### config.mk
export PLATFORM = ihp-sg13g2
export DESIGN_NAME = fetch_queue_flat
export DESIGN_NICKNAME = d
export VERILOG_FILES = /design/src/rtl/fetch_queue_if.sv /design/src/rtl/fetch_queue.sv /design/src/flat_wrapper.sv
export SDC_FILE = /design/constraint.sdc
export NUM_CORES = 1
export LEC_CHECK = 0
export BUFFER_PORTS_ARGS = -buffer_cell sg13g2_buf_4
export CAP_MARGIN = 10
export CORE_MARGIN = 20
export CORE_UTILIZATION = 39
export CTS_BUF_LIST = sg13g2_buf_8 sg13g2_buf_16
export DETAILED_ROUTE_END_ITERATION = 16
export GPL_TIMING_DRIVEN = 0
export PLACE_DENSITY_LB_ADDON = 0.1
export SLEW_MARGIN = 0
export SYNTH_ARGS = -nofsm -noshare
export SYNTH_HDL_FRONTEND = slang
export SYNTH_SLANG_ARGS = --single-unit
### constraint.sdc
create_clock -name clk -period 2.8 [get_ports clk]
set_input_delay 0.56 -clock clk [delete_from_list [all_inputs] [get_ports clk]]
set_output_delay 0.56 -clock clk [all_outputs]
set_load 0.1 [all_outputs]
### src/rtl/fetch_queue_if.sv
// Handshake/bus bundle for fetch_queue: instruction-memory read port, downstream
// valid/ready output, and redirect/halt control.
interface fetch_queue_if #(
  parameter int ADDR_W = 4,
  parameter int DATA_W = 8
);
  logic              mem_rd_en;
  logic [ADDR_W-1:0] mem_addr;
  logic [DATA_W-1:0] mem_rdata;
  logic              out_valid;
  logic              out_ready;
  logic [DATA_W-1:0] out_instr;
  logic [ADDR_W-1:0] out_pc;
  logic              redirect;
  logic [ADDR_W-1:0] redirect_pc;
  logic              halt;
  logic              halted;

  // Fetch stage side
  modport master (
    output mem_rd_en, mem_addr, out_valid, out_instr, out_pc, halted,
    input  mem_rdata, out_ready, redirect, redirect_pc, halt
  );

  // Memory / downstream / control side
  modport slave (
    input  mem_rd_en, mem_addr, out_valid, out_instr, out_pc, halted,
    output mem_rdata, out_ready, redirect, redirect_pc, halt
  );
endinterface

### src/rtl/fetch_queue.sv
// Instruction fetch stage: owns the PC, reads a 1-cycle-latency memory and buffers
// {pc,instr} in a prefetch queue. Optional counters enabled by FETCH_PERF_EN.
module fetch_queue #(
  parameter int              ADDR_W   = 4,
  parameter int              DATA_W   = 8,
  parameter int              DEPTH    = 4,
  parameter logic [ADDR_W-1:0] RESET_PC = '0
) (
  input  logic          clk,
  input  logic          reset,
  fetch_queue_if.master bus
`ifdef FETCH_PERF_EN
  ,
  output logic [15:0]   perf_fetch_cnt,
  output logic [15:0]   perf_stall_cnt
`endif
);

  localparam int PTR_W = $clog2(DEPTH);
  localparam int CNT_W = PTR_W + 1;
  localparam logic [CNT_W:0] DEPTH_L = (CNT_W+1)'(DEPTH);

  typedef enum logic {ST_FETCH, ST_HALT} state_e;

  state_e            state_q;
  logic [ADDR_W-1:0] fetch_pc_q;
  logic [ADDR_W-1:0] pend_pc_q;
  logic              inflight_q;
  logic [PTR_W-1:0]  wr_ptr_q;
  logic [PTR_W-1:0]  rd_ptr_q;
  logic [CNT_W-1:0]  count_q;

  logic [DATA_W-1:0] instr_q [DEPTH];
  logic [ADDR_W-1:0] pc_q    [DEPTH];

  logic              issue;
  logic              enq;
  logic              deq;
  logic              head_valid;
  logic [CNT_W:0]    occupancy;

  // Occupancy includes the read in flight so a returning word always has a slot.
  always_comb begin
    occupancy  = {1'b0, count_q} + {{CNT_W{1'b0}}, inflight_q};
    head_valid = (count_q != '0);
    issue      = ~reset & (state_q == ST_FETCH) & ~bus.halt & ~bus.redirect
                 & (occupancy < DEPTH_L);
    enq        = inflight_q & ~bus.redirect;
    deq        = head_valid & bus.out_ready & ~bus.redirect;
  end

  assign bus.mem_rd_en = issue;
  assign bus.mem_addr  = fetch_pc_q;
  assign bus.out_valid = head_valid;
  assign bus.out_instr = head_valid ? instr_q[rd_ptr_q] : '0;
  assign bus.out_pc    = head_valid ? pc_q[rd_ptr_q]    : '0;
  assign bus.halted    = (state_q == ST_HALT);

  genvar gi;
  generate
    for (gi = 0; gi < DEPTH; gi++) begin : g_entry
      always_ff @(posedge clk) begin
        if (enq && (wr_ptr_q == PTR_W'(gi))) begin
          instr_q[gi] <= bus.mem_rdata;
          pc_q[gi]    <= pend_pc_q;
        end
      end
    end
  endgenerate

  always_ff @(posedge clk) begin
    if (reset) begin
      state_q    <= ST_FETCH;
      fetch_pc_q <= RESET_PC;
      pend_pc_q  <= '0;
      inflight_q <= 1'b0;
      wr_ptr_q   <= '0;
      rd_ptr_q   <= '0;
      count_q    <= '0;
    end else begin
      inflight_q <= issue;
      if (issue) begin
        pend_pc_q  <= fetch_pc_q;
        fetch_pc_q <= fetch_pc_q + 1'b1;
      end
      if (bus.redirect) begin
        // Flush drops queued entries and the word returning this cycle.
        fetch_pc_q <= bus.redirect_pc;
        wr_ptr_q   <= '0;
        rd_ptr_q   <= '0;
        count_q    <= '0;
        state_q    <= ST_FETCH;
      end else begin
        if (enq) wr_ptr_q <= wr_ptr_q + 1'b1;
        if (deq) rd_ptr_q <= rd_ptr_q + 1'b1;
        case ({enq, deq})
          2'b10:   count_q <= count_q + 1'b1;
          2'b01:   count_q <= count_q - 1'b1;
          default: count_q <= count_q;
        endcase
        if (bus.halt) state_q <= ST_HALT;
      end
    end
  end

`ifdef FETCH_PERF_EN
  logic [15:0] fetch_cnt_q;
  logic [15:0] stall_cnt_q;

  always_ff @(posedge clk) begin
    if (reset) begin
      fetch_cnt_q <= '0;
      stall_cnt_q <= '0;
    end else begin
      if (issue && (fetch_cnt_q != 16'hFFFF))
        fetch_cnt_q <= fetch_cnt_q + 16'd1;
      if (head_valid && !bus.out_ready && (stall_cnt_q != 16'hFFFF))
        stall_cnt_q <= stall_cnt_q + 16'd1;
    end
  end

  assign perf_fetch_cnt = fetch_cnt_q;
  assign perf_stall_cnt = stall_cnt_q;
`endif

endmodule

### src/flat_wrapper.sv
// flat-port wrapper written by rule: the top's interface ports become plain ports
module fetch_queue_flat 
#(
  parameter int              ADDR_W   = 4,
  parameter int              DATA_W   = 8,
  parameter int              DEPTH    = 4,
  parameter logic [ADDR_W-1:0] RESET_PC = '0
)
  (clk, reset, bus_mem_rd_en, bus_mem_addr, bus_out_valid, bus_out_instr, bus_out_pc, bus_halted, bus_mem_rdata, bus_out_ready, bus_redirect, bus_redirect_pc, bus_halt);
  fetch_queue_if #(.ADDR_W(ADDR_W), .DATA_W(DATA_W)) bus_i ();
  input  logic clk;
  input  logic reset;
  output wire logic [$bits(bus_i.mem_rd_en)-1:0] bus_mem_rd_en;
  output wire logic [$bits(bus_i.mem_addr)-1:0] bus_mem_addr;
  output wire logic [$bits(bus_i.out_valid)-1:0] bus_out_valid;
  output wire logic [$bits(bus_i.out_instr)-1:0] bus_out_instr;
  output wire logic [$bits(bus_i.out_pc)-1:0] bus_out_pc;
  output wire logic [$bits(bus_i.halted)-1:0] bus_halted;
  input wire logic [$bits(bus_i.mem_rdata)-1:0] bus_mem_rdata;
  input wire logic [$bits(bus_i.out_ready)-1:0] bus_out_ready;
  input wire logic [$bits(bus_i.redirect)-1:0] bus_redirect;
  input wire logic [$bits(bus_i.redirect_pc)-1:0] bus_redirect_pc;
  input wire logic [$bits(bus_i.halt)-1:0] bus_halt;
  assign bus_mem_rd_en = bus_i.mem_rd_en;
  assign bus_mem_addr = bus_i.mem_addr;
  assign bus_out_valid = bus_i.out_valid;
  assign bus_out_instr = bus_i.out_instr;
  assign bus_out_pc = bus_i.out_pc;
  assign bus_halted = bus_i.halted;
  assign bus_i.mem_rdata = bus_mem_rdata;
  assign bus_i.out_ready = bus_out_ready;
  assign bus_i.redirect = bus_redirect;
  assign bus_i.redirect_pc = bus_redirect_pc;
  assign bus_i.halt = bus_halt;
  fetch_queue #(.ADDR_W(ADDR_W), .DATA_W(DATA_W), .DEPTH(DEPTH), .RESET_PC(RESET_PC)) u_core (.clk(clk), .reset(reset), .bus(bus_i));
endmodule
==> results of run 1 <==
## report_power, final
group / switching (mW) / internal (mW)
registers: 0.0170 / 1.36
clock network: 0.344 / 0.867
logic: 0.0715 / 0.0766
total: 0.433 / 2.30
## worst paths after layout
check                                                  start  slack [ns]                     endpoint
worst max register to register  u_core.inflight_q$_SDFF_PP0_        1.28  u_core.pc_q[3][2]$_DFFE_PP_
worst min register to register   u_core.pc_q[3][1]$_DFFE_PP_        0.31  u_core.pc_q[3][1]$_DFFE_PP_
worst max-delay path                               flip-flop        0.58                bus_out_pc[2]
worst min-delay path             u_core.pc_q[3][1]$_DFFE_PP_        0.31  u_core.pc_q[3][1]$_DFFE_PP_
## cell families after synthesis
kind of cell              synth area share (%)
other                                    0.129
buffers and inverters                     2.71
muxes                                     24.9
and+or+nand+nor                           9.24
xor gates and xnor gates                  2.58
DFF                                       58.4
AOI/OAI and AO/OA                         1.94
## synthesized netlist by cell type, drive strengths merged
| cell type | count | share of area (%) |
|---|---|---|
| dfrbpq | 67 | 58 |
| mux2 | 52 | 17 |
| and2 | 18 | 2.9 |
| buf | 12 | 2.4 |
| mux4 | 12 | 8.1 |
| nor2 | 12 | 1.6 |
| o21ai | 7 | 1.1 |
| xor2 | 7 | 1.8 |
| nand2 | 6 | 0.78 |
| a21oi | 5 | 0.81 |
| nand3 | 4 | 0.65 |
| nor3 | 4 | 1.0 |
| inv | 3 | 0.29 |
| nor2b | 3 | 0.48 |
| xnor2 | 3 | 0.78 |
| and3 | 2 | 0.45 |
| nand2b | 2 | 0.32 |
| nand4 | 2 | 0.39 |
| nand3b | 1 | 0.23 |
| nor4 | 1 | 0.19 |
| or3 | 1 | 0.26 |
| tiehi | 1 | 0.13 |
## final cells by class
class | instances | area share, %
inverter | 3 | 0.218
sequential | 67 | 43.7
clock inverter | 13 | 0.943
buffer | 12 | 1.81
tie | 67 | 6.48
multi-input combinational | 142 | 29.0
timing repair buffer | 46 | 7.84
clock buffer | 17 | 9.99
## routing by layer
metal   part of all wire [%]  vias to the layer above
Metal3                    44                        8
Metal4                  0.17                        0
Metal1                     -                     1074
Metal5                     0                        -
Metal2                    56                      854
## registers in the layout, indices dropped and copies added (netlist names), named ones only
name and cells:
u_core.pend_pc_q 4, u_core.bus.halted 1, u_core.count_q 3, u_core.wr_ptr_q 2, u_core.bus.mem_addr 4, u_core.rd_ptr_q 2, u_core.instr_q 32, u_core.pc_q 16
u_core.inflight_q 1
## per-stage QoR
stage	setup WS [ns]	utilization [%]	cell area, sq um	total power, mW	hold WS, ns
2_1_floorplan	0.701	-	6090	1.49	0.299
3_3_place_gp	0.881	47.1	6600	1.53	0.309
3_5_place_dp	0.673	47.7	6680	1.53	0.309
4_1_cts	0.537	53.6	7500	2.76	0.319
5_1_grt	0.466	53.6	7500	2.80	0.323
6_report	0.584	53.6	7500	2.73	0.315
==> results_tabular.tex, run 1 <==
\begin{tabular}{lr}
\hline
Metric & Value \\
\hline
\multicolumn{2}{l}{\textbf{Outcome}} \\
\quad Run status & finished with violations \\
\quad Violations in the final reports & max-fanout violations \\
\multicolumn{2}{l}{\textbf{Power and ir drop}} \\
\quad Total leakage power & 464 nW \\
\quad Worst IR drop on VDD & 3.81 mV \\
\quad Total power per unit cell area & 364 nW/um\^{}2 \\
\multicolumn{2}{l}{\textbf{Routing}} \\
\quad Post-detailed-route count of antenna-violating nets & 0 \\
\quad Wl on Metal2 & 4.89 mm \\
\quad Detailed-route DRC error count & 0 \\
\quad Initial DRT Pass Iterations & 4 \\
\quad Metal3 wire length & 3.85 mm \\
\quad Total detailed-routing wirelength & 8.76 mm \\
\quad Average wire length per cell after detail routing & 23.9 um \\
\quad Vias per inst & 5.28 \\
\quad Iter 0 DRT Violations & 63 \\
\quad Via Count & 1,936 \\
\quad Detail Route Metal4 WL & 15 um \\
\multicolumn{2}{l}{\textbf{Setup path}} \\
\quad Kind of end point of the critical path & output port \\
\quad Kind of start point of the critical path & flip-flop \\
\quad CP bufs+invs & 4 \\
\quad Worst path arrival time & 1.66 ns \\
\quad List of cells traversed by the critical path & buf\_1 > buf\_4 > buf\_1 > mux4\_1 > and2\_1 > buf\_4 \\
\quad Worst r2r path cells & 7 \\
\quad Critical path start-end classification & reg2out \\
\quad CP max-delay cell & sg13g2\_buf\_1 \\
\quad Maximum fanout along the worst path & 8 \\
\quad Peak per-stage delay on the critical path & 0.37 ns \\
\quad Kind of cell with the highest combined delay on the critical path & buffers and inverters \\
\quad Number of gates on the worst path with buffers counted & 6 \\
\quad Worst endpoint required time & 2.24 ns \\
\multicolumn{2}{l}{\textbf{STA}} \\
\quad Max-slew headroom & 82.3\% \\
\quad Max Freq & 451 MHz \\
\quad Actual transition at the worst max-transition pin & 0.443 ns \\
\quad RSZ-0062 raised after global routing & false \\
\quad Final Max Slew Viols & 0 \\
\quad Final worst clock skew & 0.00449 ns \\
\quad Setup tns final & 0 ns \\
\quad Share of the clock period used by the worst path after layout & 79.1\% \\
\quad Setup violation total in the final timing report & 0 \\
\quad Number of max-fanout violations in the final report & 1 \\
\quad Final period demand of the worst path & 2.22 ns \\
\quad Number of hold violations in the final report & 0 \\
\multicolumn{2}{l}{\textbf{Synth}} \\
\quad Post-Syn Area per Cell & 25.0 sq um \\
\quad Netlist area before placement & 5620 sq um \\
\quad YS warnings & 1 \\
\quad Post-synthesis sequential area ratio & 58.4\% \\
\quad Post-synthesis instance total & 225 \\
\quad Number of register bits inferred by synthesis & 67 \\
\quad Distinct cell type count after synthesis & 26 \\
\multicolumn{2}{l}{\textbf{Cells and area}} \\
\quad \# nets final & 373 \\
\quad Seq. cell area & 3280 sq um \\
\quad Area taken by multi-input logic gates & 2170 sq um \\
\quad Share of cells above drive strength 1 & 17.2\% \\
\quad Non-filler cells, final & 367 \\
\quad Area added between synthesis and finish & 33.6\% \\
\quad Commonest cells after routing, fill and taps aside & sg13g2\_dfrbpq\_1 (67), sg13g2\_tiehi (67), sg13g2\_mux2\_1 (52) \\
\quad Fill cells & 724 \\
\quad Ant diodes & 0 \\
\multicolumn{2}{l}{\textbf{Global routing}} \\
\quad Metal2 track utilization from global routing & 12.5\% \\
\quad Maximum number of pins on one net before global-route repair & 17 \\
\quad Wire length of the first global-routing pass & 13.9 mm \\
\quad Via count of the first global-routing pass & 2,173 \\
\quad Metal3 track utilization from global routing & 8.08\% \\
\quad Global-route track usage on Metal4 & 0\% \\
\quad Peak-usage layer in the global routing report & Metal2 \\
\quad Residual overflow from global routing & 0 \\
\quad Initial antenna violation count & 0 \\
\quad Aggregate global-route resource usage & 5.02\% \\
\multicolumn{2}{l}{\textbf{Die}} \\
\quad Core Footprint & 14,000 sq um \\
\quad Number of placed I/O pins & 36 \\
\quad Number of well taps & 0 \\
\quad Horiz. Die Dim & 160 um \\
\quad Total Die Area & 25,600 sq um \\
\quad Die span in y & 160 um \\
\quad Total number of placement rows & 31 \\
\quad Starting utilization of the core area & 40.1\% \\
\multicolumn{2}{l}{\textbf{Clocking}} \\
\quad PostCTS Resize Cnt & 0 \\
\quad Number of sinks handled by clock tree synthesis & 67 \\
\quad Clock root buffer & sg13g2\_buf\_8 \\
\quad Clock tree from TritonCTS & built \\
\quad Total of hold buffers inserted after clock tree synthesis & 0 \\
\quad Maximum buffer depth of the clock tree & 2 \\
\quad Deepest level of the CTS H-tree & 4 \\
\quad Setup Buffers After CTS & 0 \\
\quad Number of buffers created by CTS & 17 \\
\quad Clock slew at reported path FFs & 0.03 ns \\
\quad Clock latency on the worst-skew pair & 0.29 ns \\
\multicolumn{2}{l}{\textbf{Run}} \\
\quad Max-capacitance violation count & 0 \\
\multicolumn{2}{l}{\textbf{Placed design}} \\
\quad \# port buffers & 35 \\
\quad Placer congestion estimate & 0.506 \\
\quad Placed insts & 337 \\
\quad Post-detail-place hpwl & 6.47 mm \\
\multicolumn{2}{l}{\textbf{Min path}} \\
\quad Worst Hold Path Cells & 1 \\
\quad Worst hold-check path type & reg2reg \\
\hline
\end{tabular}
Power figures use the tool's default switching activity.
==> run 2, diff against run 1 <==
==> constraint.sdc (replaced) <==
create_clock -name clk -period 1.95 [get_ports clk]
set_input_delay 0.39 -clock clk [delete_from_list [all_inputs] [get_ports clk]]
set_output_delay 0.39 -clock clk [all_outputs]
set_load 0.1 [all_outputs]
==> results_tabular.tex, run 2 (synthesized netlist as in run 1, its figures left out) <==
\begin{tabular}{lr}
\hline
Metric & Value \\
\hline
\multicolumn{2}{l}{\textbf{Cells and area}} \\
\quad Finished Cell Area & 7520 sq um (was 7500 sq um) \\
\quad Fill cells & 724 (unchanged) \\
\quad Commonest cells after routing, fill and taps aside & sg13g2\_dfrbpq\_1 (67), sg13g2\_tiehi (67), sg13g2\_mux2\_1 (52) (unchanged) \\
\quad Top flop regs & u\_core.instr\_q (32), u\_core.pc\_q (16) (unchanged) \\
\quad Max reg flops & 32 (unchanged) \\
\quad Non-filler cells, final & 367 (unchanged) \\
\quad Share of cells above drive strength 1 & 17.7\% (was 17.2\%) \\
\quad Area taken by multi-input logic gates & 2170 sq um (unchanged) \\
\quad Ant diodes & 0 (unchanged) \\
\quad Seq. cell area & 3280 sq um (unchanged) \\
\quad Area added between synthesis and finish & 33.9\% (was 33.6\%) \\
\quad Largest register by flop count & u\_core.instr\_q (unchanged) \\
\quad \# nets final & 373 (unchanged) \\
\multicolumn{2}{l}{\textbf{Power and ir drop}} \\
\quad Worst IR drop on VDD & 5.47 mV (was 3.81 mV) \\
\quad Total leakage power & 463 nW (was 464 nW) \\
\quad Total power per unit cell area & 521 nW/um\^{}2 (was 364 nW/um\^{}2) \\
\quad Power, Total & 3.92 mW (was 2.73 mW) \\
\multicolumn{2}{l}{\textbf{Routing}} \\
\quad Post-detailed-route count of antenna-violating nets & 0 (unchanged) \\
\quad Detail Route Metal4 WL & 44 um (was 15 um) \\
\quad Max Used Layer & Metal4 (unchanged) \\
\quad Vias per inst & 5.28 (about the same) \\
\quad Average wire length per cell after detail routing & 23.9 um (about the same) \\
\quad Via Count & 1,938 (was 1,936) \\
\quad Detailed-route DRC error count & 0 (unchanged) \\
\quad Metal3 wire length & 3.84 mm (was 3.85 mm) \\
\quad Wl on Metal2 & 4.87 mm (was 4.89 mm) \\
\quad Initial DRT Pass Iterations & 5 (was 4) \\
\quad Iter 0 DRT Violations & 61 (was 63) \\
\quad Total detailed-routing wirelength & 8.76 mm (about the same) \\
\multicolumn{2}{l}{\textbf{Global routing}} \\
\quad Initial antenna violation count & 0 (unchanged) \\
\quad Via count of the first global-routing pass & 2,173 (unchanged) \\
\quad Maximum number of pins on one net before global-route repair & 17 (unchanged) \\
\quad Wire length of the first global-routing pass & 13.9 mm (about the same) \\
\quad Residual overflow from global routing & 0 (unchanged) \\
\quad Aggregate global-route resource usage & 5.02\% (about the same) \\
\multicolumn{2}{l}{\textbf{STA}} \\
\quad Actual transition at the worst max-transition pin & 0.302 ns (was 0.443 ns) \\
\quad Crit path setup slack, layout & 0.153 ns (was 0.584 ns) \\
\quad Number of max-fanout violations in the final report & 1 (unchanged) \\
\quad RSZ-0062 raised after global routing & false (unchanged) \\
\quad Final Max Slew Viols & 0 (unchanged) \\
\quad Max Freq & 557 MHz \\
\quad Setup tns final & 0 ns (unchanged) \\
\quad Setup violation total in the final timing report & 0 (unchanged) \\
\quad Share of the clock period used by the worst path after layout & 92.1\% \\
\quad Final worst clock skew & 0.0110 ns (was 0.00449 ns) \\
\quad Number of hold violations in the final report & 0 (unchanged) \\
\quad Final period demand of the worst path & 1.80 ns \\
\quad Max-slew headroom & 87.9\% (was 82.3\%) \\
\multicolumn{2}{l}{\textbf{Die}} \\
\quad Horiz. Die Dim & 160 um (unchanged) \\
\quad Number of well taps & 0 (unchanged) \\
\quad Starting utilization of the core area & 40.1\% (unchanged) \\
\quad Total Die Area & 25,600 sq um (unchanged) \\
\quad Die span in y & 160 um (unchanged) \\
\quad Core Footprint & 14,000 sq um (unchanged) \\
\quad Total number of placement rows & 31 (unchanged) \\
\quad Number of placed I/O pins & 36 (unchanged) \\
\multicolumn{2}{l}{\textbf{Clocking}} \\
\quad Total of hold buffers inserted after clock tree synthesis & 0 (unchanged) \\
\quad Number of sinks handled by clock tree synthesis & 67 (unchanged) \\
\quad Clock latency on the worst-skew pair & 0.30 ns (was 0.29 ns) \\
\quad Deepest level of the CTS H-tree & 4 (unchanged) \\
\quad Maximum buffer depth of the clock tree & 2 (unchanged) \\
\quad Clock slew at reported path FFs & 0.03 ns (about the same) \\
\quad Number of buffers created by CTS & 17 (unchanged) \\
\quad Clock tree from TritonCTS & built (unchanged) \\
\quad Clock root buffer & sg13g2\_buf\_8 (unchanged) \\
\multicolumn{2}{l}{\textbf{Placed design}} \\
\quad Worst Setup Slack post-DPL & 0.163 ns (was 0.673 ns) \\
\quad \# port buffers & 35 (unchanged) \\
\quad Placed insts & 337 (unchanged) \\
\quad Post-detail-place hpwl & 6.47 mm (unchanged) \\
\quad Placer congestion estimate & 0.506 (unchanged) \\
\quad Placement-stage cell area & 6680 sq um (unchanged) \\
\multicolumn{2}{l}{\textbf{Setup path}} \\
\quad Maximum fanout along the worst path & 8 (unchanged) \\
\quad Kind of end point of the critical path & output port (unchanged) \\
\quad Critical path start-end classification & reg2out (unchanged) \\
\quad Worst endpoint required time & 1.56 ns (was 2.24 ns) \\
\quad Kind of start point of the critical path & flip-flop (unchanged) \\
\quad Worst path arrival time & 1.41 ns (was 1.66 ns) \\
\multicolumn{2}{l}{\textbf{Outcome}} \\
\quad Run status & finished with violations (unchanged) \\
\quad Violations in the final reports & max-fanout violations (unchanged) \\
\multicolumn{2}{l}{\textbf{Min path}} \\
\quad Worst hold-check path type & in2reg (was reg2reg) \\
\multicolumn{2}{l}{\textbf{Run}} \\
\quad Max-capacitance violation count & 0 (unchanged) \\
\hline
\end{tabular}
[run 2: cell types whose count changed in the layout (fill, tap and decap cells not counted)]
cell,previous run,this run
sg13g2_buf_1,16,14
sg13g2_buf_4,39,41
[run 2: critical path: stages (launching register included)]
cell and delay, ns:
sg13g2_dfrbpq_1 0.24, sg13g2_or3_2 0.13, sg13g2_buf_1 0.13, sg13g2_buf_1 0.17, sg13g2_buf_4 0.16, sg13g2_and2_1 0.11
sg13g2_buf_4 0.17
[run 2: area by class of cell]
type / instances / area share (%)
clock buffers: 17 / 9.97
plain buffers: 12 / 1.81
multi-input cells: 142 / 28.9
inverters: 3 / 0.217
tie cells: 67 / 6.47
repair buffers: 46 / 8.01
clock inverters: 13 / 0.941
flip-flops and latches: 67 / 43.7
[run 2: repair_timing]
item | in CTS | in global routing
setup endpoints to repair | 8 | 8
resized for setup | 1 | 3
setup buffers | 0 | 0
gates cloned | 0 | 0
[run 2: worst paths after layout]
path	start	end	slack, ns	depth (start not counted)
worst max-delay path	u_core.count_q[2]$_SDFFE_PP0P_	bus_out_pc[2]	0.15	6
worst min-delay path	bus_halt	u_core.bus.halted$_SDFFE_PP0P_	0.29	3
worst max register to register	u_core.inflight_q$_SDFF_PP0_	u_core.pc_q[3][1]$_DFFE_PP_	0.44	7
worst min register to register	u_core.pc_q[3][1]$_DFFE_PP_	u_core.pc_q[3][1]$_DFFE_PP_	0.31	1
[run 2: routing by layer]
metal	GRT usage [%]	vias to the layer above
Metal5	0	-
Metal4	0	0
Metal3	8.09	12
Metal2	12.5	854
Metal1	-	1072
[run 2: report_power, final]
group | switching [mW] | total [mW] | internal (mW)
clock | 0.491 | 1.74 | 1.25
combinational | 0.103 | 0.213 | 0.110
sequential | 0.0245 | 1.97 | 1.95
total | 0.618 | 3.92 | 3.30
[run 2: metrics by stage]
step	utilization, %	hold WS, ns
global placement	47.1	0.309
finish	53.7	0.286
floorplan	-	0.299
detailed placement	47.7	0.309
global route	53.7	0.265
CTS	53.6	0.268
==> run 3, diff against run 2 <==
--- a/config.mk
+++ b/config.mk
@@ -8,7 +8,7 @@
 export BUFFER_PORTS_ARGS = -buffer_cell sg13g2_buf_4
 export CAP_MARGIN = 10
 export CORE_MARGIN = 20
-export CORE_UTILIZATION = 39
+export CORE_UTILIZATION = 52
 export CTS_BUF_LIST = sg13g2_buf_8 sg13g2_buf_16
 export DETAILED_ROUTE_END_ITERATION = 16
 export GPL_TIMING_DRIVEN = 0
==> constraint.sdc (replaced) <==
create_clock -name clk -period 1.65 [get_ports clk]
set_input_delay 0.33 -clock clk [delete_from_list [all_inputs] [get_ports clk]]
set_output_delay 0.33 -clock clk [all_outputs]
set_load 0.1 [all_outputs]
==> results_tabular.tex, run 3 (synthesized netlist as in run 1, its figures left out) <==
\begin{tabular}{lr}
\hline
Metric & Value \\
\hline
\multicolumn{2}{l}{\textbf{Run}} \\
\quad Max-capacitance violation count & 0 (unchanged) \\
\multicolumn{2}{l}{\textbf{Min path}} \\
\quad Worst hold-check path type & in2reg (unchanged) \\
\quad Worst Hold Path Cells & 3 (unchanged) \\
\multicolumn{2}{l}{\textbf{Routing}} \\
\quad Detailed-route DRC error count & 0 (unchanged) \\
\quad Initial DRT Pass Iterations & 2 (was 5) \\
\quad Average wire length per cell after detail routing & 23.9 um (about the same) \\
\quad Max Used Layer & Metal4 (unchanged) \\
\quad Wl on Metal2 & 4.92 mm (was 4.87 mm) \\
\quad Metal3 wire length & 3.78 mm (was 3.84 mm) \\
\quad Via Count & 1,907 (was 1,938) \\
\quad Post-detailed-route count of antenna-violating nets & 0 (unchanged) \\
\quad Total detailed-routing wirelength & 8.74 mm (was 8.76 mm) \\
\quad Vias per inst & 5.22 (was 5.28) \\
\quad Detail Route Metal4 WL & 35 um (was 44 um) \\
\quad Iter 0 DRT Violations & 51 (was 61) \\
\multicolumn{2}{l}{\textbf{Cells and area}} \\
\quad Area added between synthesis and finish & 34.2\% (was 33.9\%) \\
\quad Max reg flops & 32 (unchanged) \\
\quad Final core occ & 74.0\% (was 53.7\%) \\
\quad Ant diodes & 0 (unchanged) \\
\quad \# nets final & 371 (was 373) \\
\quad Largest register by flop count & u\_core.instr\_q (unchanged) \\
\quad Share of cells above drive strength 1 & 19.5\% (was 17.7\%) \\
\quad Fill cells & 421 (was 724) \\
\quad Top flop regs & u\_core.instr\_q (32), u\_core.pc\_q (16) (unchanged) \\
\quad Most frequent standard cell in the layout excluding fill and tap cells & sg13g2\_tiehi \\
\quad Commonest cells after routing, fill and taps aside & sg13g2\_tiehi (67), sg13g2\_dfrbpq\_1 (65), sg13g2\_mux2\_1 (52) (was sg13g2\_dfrbpq\_1 (67), sg13g2\_tiehi (67), sg13g2\_mux2\_1 (52)) \\
\quad Finished Cell Area & 7540 sq um (was 7520 sq um) \\
\multicolumn{2}{l}{\textbf{Global routing}} \\
\quad Maximum number of pins on one net before global-route repair & 17 (unchanged) \\
\quad Aggregate global-route resource usage & 6.26\% (was 5.02\%) \\
\quad Initial antenna violation count & 0 (unchanged) \\
\quad Residual overflow from global routing & 0 (unchanged) \\
\quad Wire length of the first global-routing pass & 13.7 mm (was 13.9 mm) \\
\quad Via count of the first global-routing pass & 2,119 (was 2,173) \\
\multicolumn{2}{l}{\textbf{Die}} \\
\quad Number of placed I/O pins & 36 (unchanged) \\
\quad Number of well taps & 0 (unchanged) \\
\quad Total number of placement rows & 26 (was 31) \\
\quad Total Die Area & 20,700 sq um (was 25,600 sq um) \\
\quad Core Footprint & 10,200 sq um (was 14,000 sq um) \\
\quad Die span in y & 144 um (was 160 um) \\
\quad Starting utilization of the core area & 55.1\% (was 40.1\%) \\
\quad Horiz. Die Dim & 144 um (was 160 um) \\
\multicolumn{2}{l}{\textbf{Setup path}} \\
\quad CP bufs+invs & 3 (was 4) \\
\quad Worst endpoint required time & 1.32 ns (was 1.56 ns) \\
\quad Peak per-stage delay on the critical path & 0.23 ns (was 0.24 ns) \\
\quad Kind of cell with the highest combined delay on the critical path & buffers and inverters (unchanged) \\
\quad Critical path start-end classification & reg2out (unchanged) \\
\quad Worst path arrival time & 1.21 ns (was 1.41 ns) \\
\quad List of cells traversed by the critical path & buf\_4 > buf\_8 > mux4\_1 > and2\_1 > buf\_4 (was or3\_2 > buf\_1 > buf\_1 > buf\_4 > and2\_1 > buf\_4) \\
\quad CP max-delay cell & sg13g2\_mux4\_1 (was sg13g2\_dfrbpq\_1) \\
\quad Kind of end point of the critical path & output port (unchanged) \\
\quad Maximum fanout along the worst path & 8 (unchanged) \\
\quad Most prevalent standard cell on the critical path & sg13g2\_buf\_4 \\
\quad Number of gates on the worst path with buffers counted & 5 (was 6) \\
\quad Kind of start point of the critical path & flip-flop (unchanged) \\
\quad Worst r2r path cells & 7 (unchanged) \\
\multicolumn{2}{l}{\textbf{STA}} \\
\quad RSZ-0062 raised after global routing & false (unchanged) \\
\quad Final Max Slew Viols & 0 (unchanged) \\
\quad Actual transition at the worst max-transition pin & 0.276 ns (was 0.302 ns) \\
\quad Number of hold violations in the final report & 0 (unchanged) \\
\quad Setup violation total in the final timing report & 0 (unchanged) \\
\quad Final period demand of the worst path & 1.54 ns \\
\quad Final worst clock skew & 0.0129 ns (was 0.0110 ns) \\
\quad Share of the clock period used by the worst path after layout & 93.5\% \\
\quad Setup tns final & 0 ns (unchanged) \\
\quad Max-slew headroom & 89.0\% (was 87.9\%) \\
\quad Max Freq & 648 MHz \\
\quad Number of max-fanout violations in the final report & 1 (unchanged) \\
\quad Final hold slack & 0.226 ns (was 0.286 ns) \\
\multicolumn{2}{l}{\textbf{Power and ir drop}} \\
\quad Total leakage power & 226 nW (was 463 nW) \\
\quad Total power per unit cell area & 614 nW/um\^{}2 (was 521 nW/um\^{}2) \\
\quad Power, Total & 4.63 mW (was 3.92 mW) \\
\quad Worst IR drop on VDD & 7.90 mV (was 5.47 mV) \\
\multicolumn{2}{l}{\textbf{Clocking}} \\
\quad Maximum buffer depth of the clock tree & 2 (unchanged) \\
\quad Clock tree from TritonCTS & built (unchanged) \\
\quad Number of buffers created by CTS & 17 (unchanged) \\
\quad Clock slew at reported path FFs & 0.03 ns (about the same) \\
\quad Clock root buffer & sg13g2\_buf\_8 (unchanged) \\
\quad Number of sinks handled by clock tree synthesis & 67 (unchanged) \\
\quad Clock latency on the worst-skew pair & 0.29 ns (was 0.30 ns) \\
\quad Deepest level of the CTS H-tree & 4 (unchanged) \\
\multicolumn{2}{l}{\textbf{Placed design}} \\
\quad Placer congestion estimate & 0.489 (was 0.506) \\
\quad Placement-stage cell area & 6690 sq um (was 6680 sq um) \\
\quad Post-detail-place hpwl & 6.36 mm (was 6.47 mm) \\
\quad \# port buffers & 35 (unchanged) \\
\multicolumn{2}{l}{\textbf{Outcome}} \\
\quad Violations in the final reports & max-fanout violations (unchanged) \\
\quad Run status & finished with violations (unchanged) \\
\hline
\end{tabular}
[run 3: area by class of cell]
type,count,area (sq um),area share [%]
sequential,67,3290,43.6
clock inverter,13,70.8,0.939
clock buffer,17,749,9.94
multi-input combinational,142,2180,28.9
tie,67,486,6.45
inverter,3,16.3,0.217
timing repair buffer,47,639,8.47
buffer,9,114,1.52
[run 3: report_power, final]
group	total (mW)	switching, mW	internal, mW
clock network	2.04	0.570	1.47
logic	0.258	0.127	0.132
registers	2.33	0.0328	2.30
[run 3: repair_timing]
action / in CTS / in global routing
endpoints found under the setup margin: 9 / 9
resized for setup: 9 / 3
pin swaps: 0 / 1
hold buffers: 0 / 0
setup buffers: 0 / 1
[run 3: final timing paths]
kind,start,endpoint,slack (ns)
max,flip-flop,bus_out_pc[1],0.11
min,bus_halt,u_core.bus.halted$_SDFFE_PP0P_,0.23
max reg2reg,u_core.inflight_q$_SDFF_PP0_,u_core.instr_q[2][6]$_DFFE_PP_,0.13
min reg2reg,u_core.instr_q[1][2]$_DFFE_PP_,u_core.instr_q[1][2]$_DFFE_PP_,0.32
[run 3: tightest hold or removal path, stage by stage]
cell and delay, ns:
sg13g2_buf_4 0.06, sg13g2_nor2_1 0.05, sg13g2_nor2_1 0.03
[run 3: through the flow]
step | setup slack [ns] | instances
after floorplan | 0.0161 | 291
after global placement | 0.215 | 326
after detailed placement | -0.0553 | 337
after CTS | 0.0327 | 364
after global routing | 0.0180 | 365
final | 0.107 | 365
[run 3: per-layer routing]
| metal | global-route usage [%] | up-vias |
|---|---|---|
| Metal1 | - | 1071 |
| Metal2 | 15.7 | 832 |
| Metal3 | 9.94 | 4 |
| Metal4 | 0 | 0 |
| Metal5 | 0 | - |
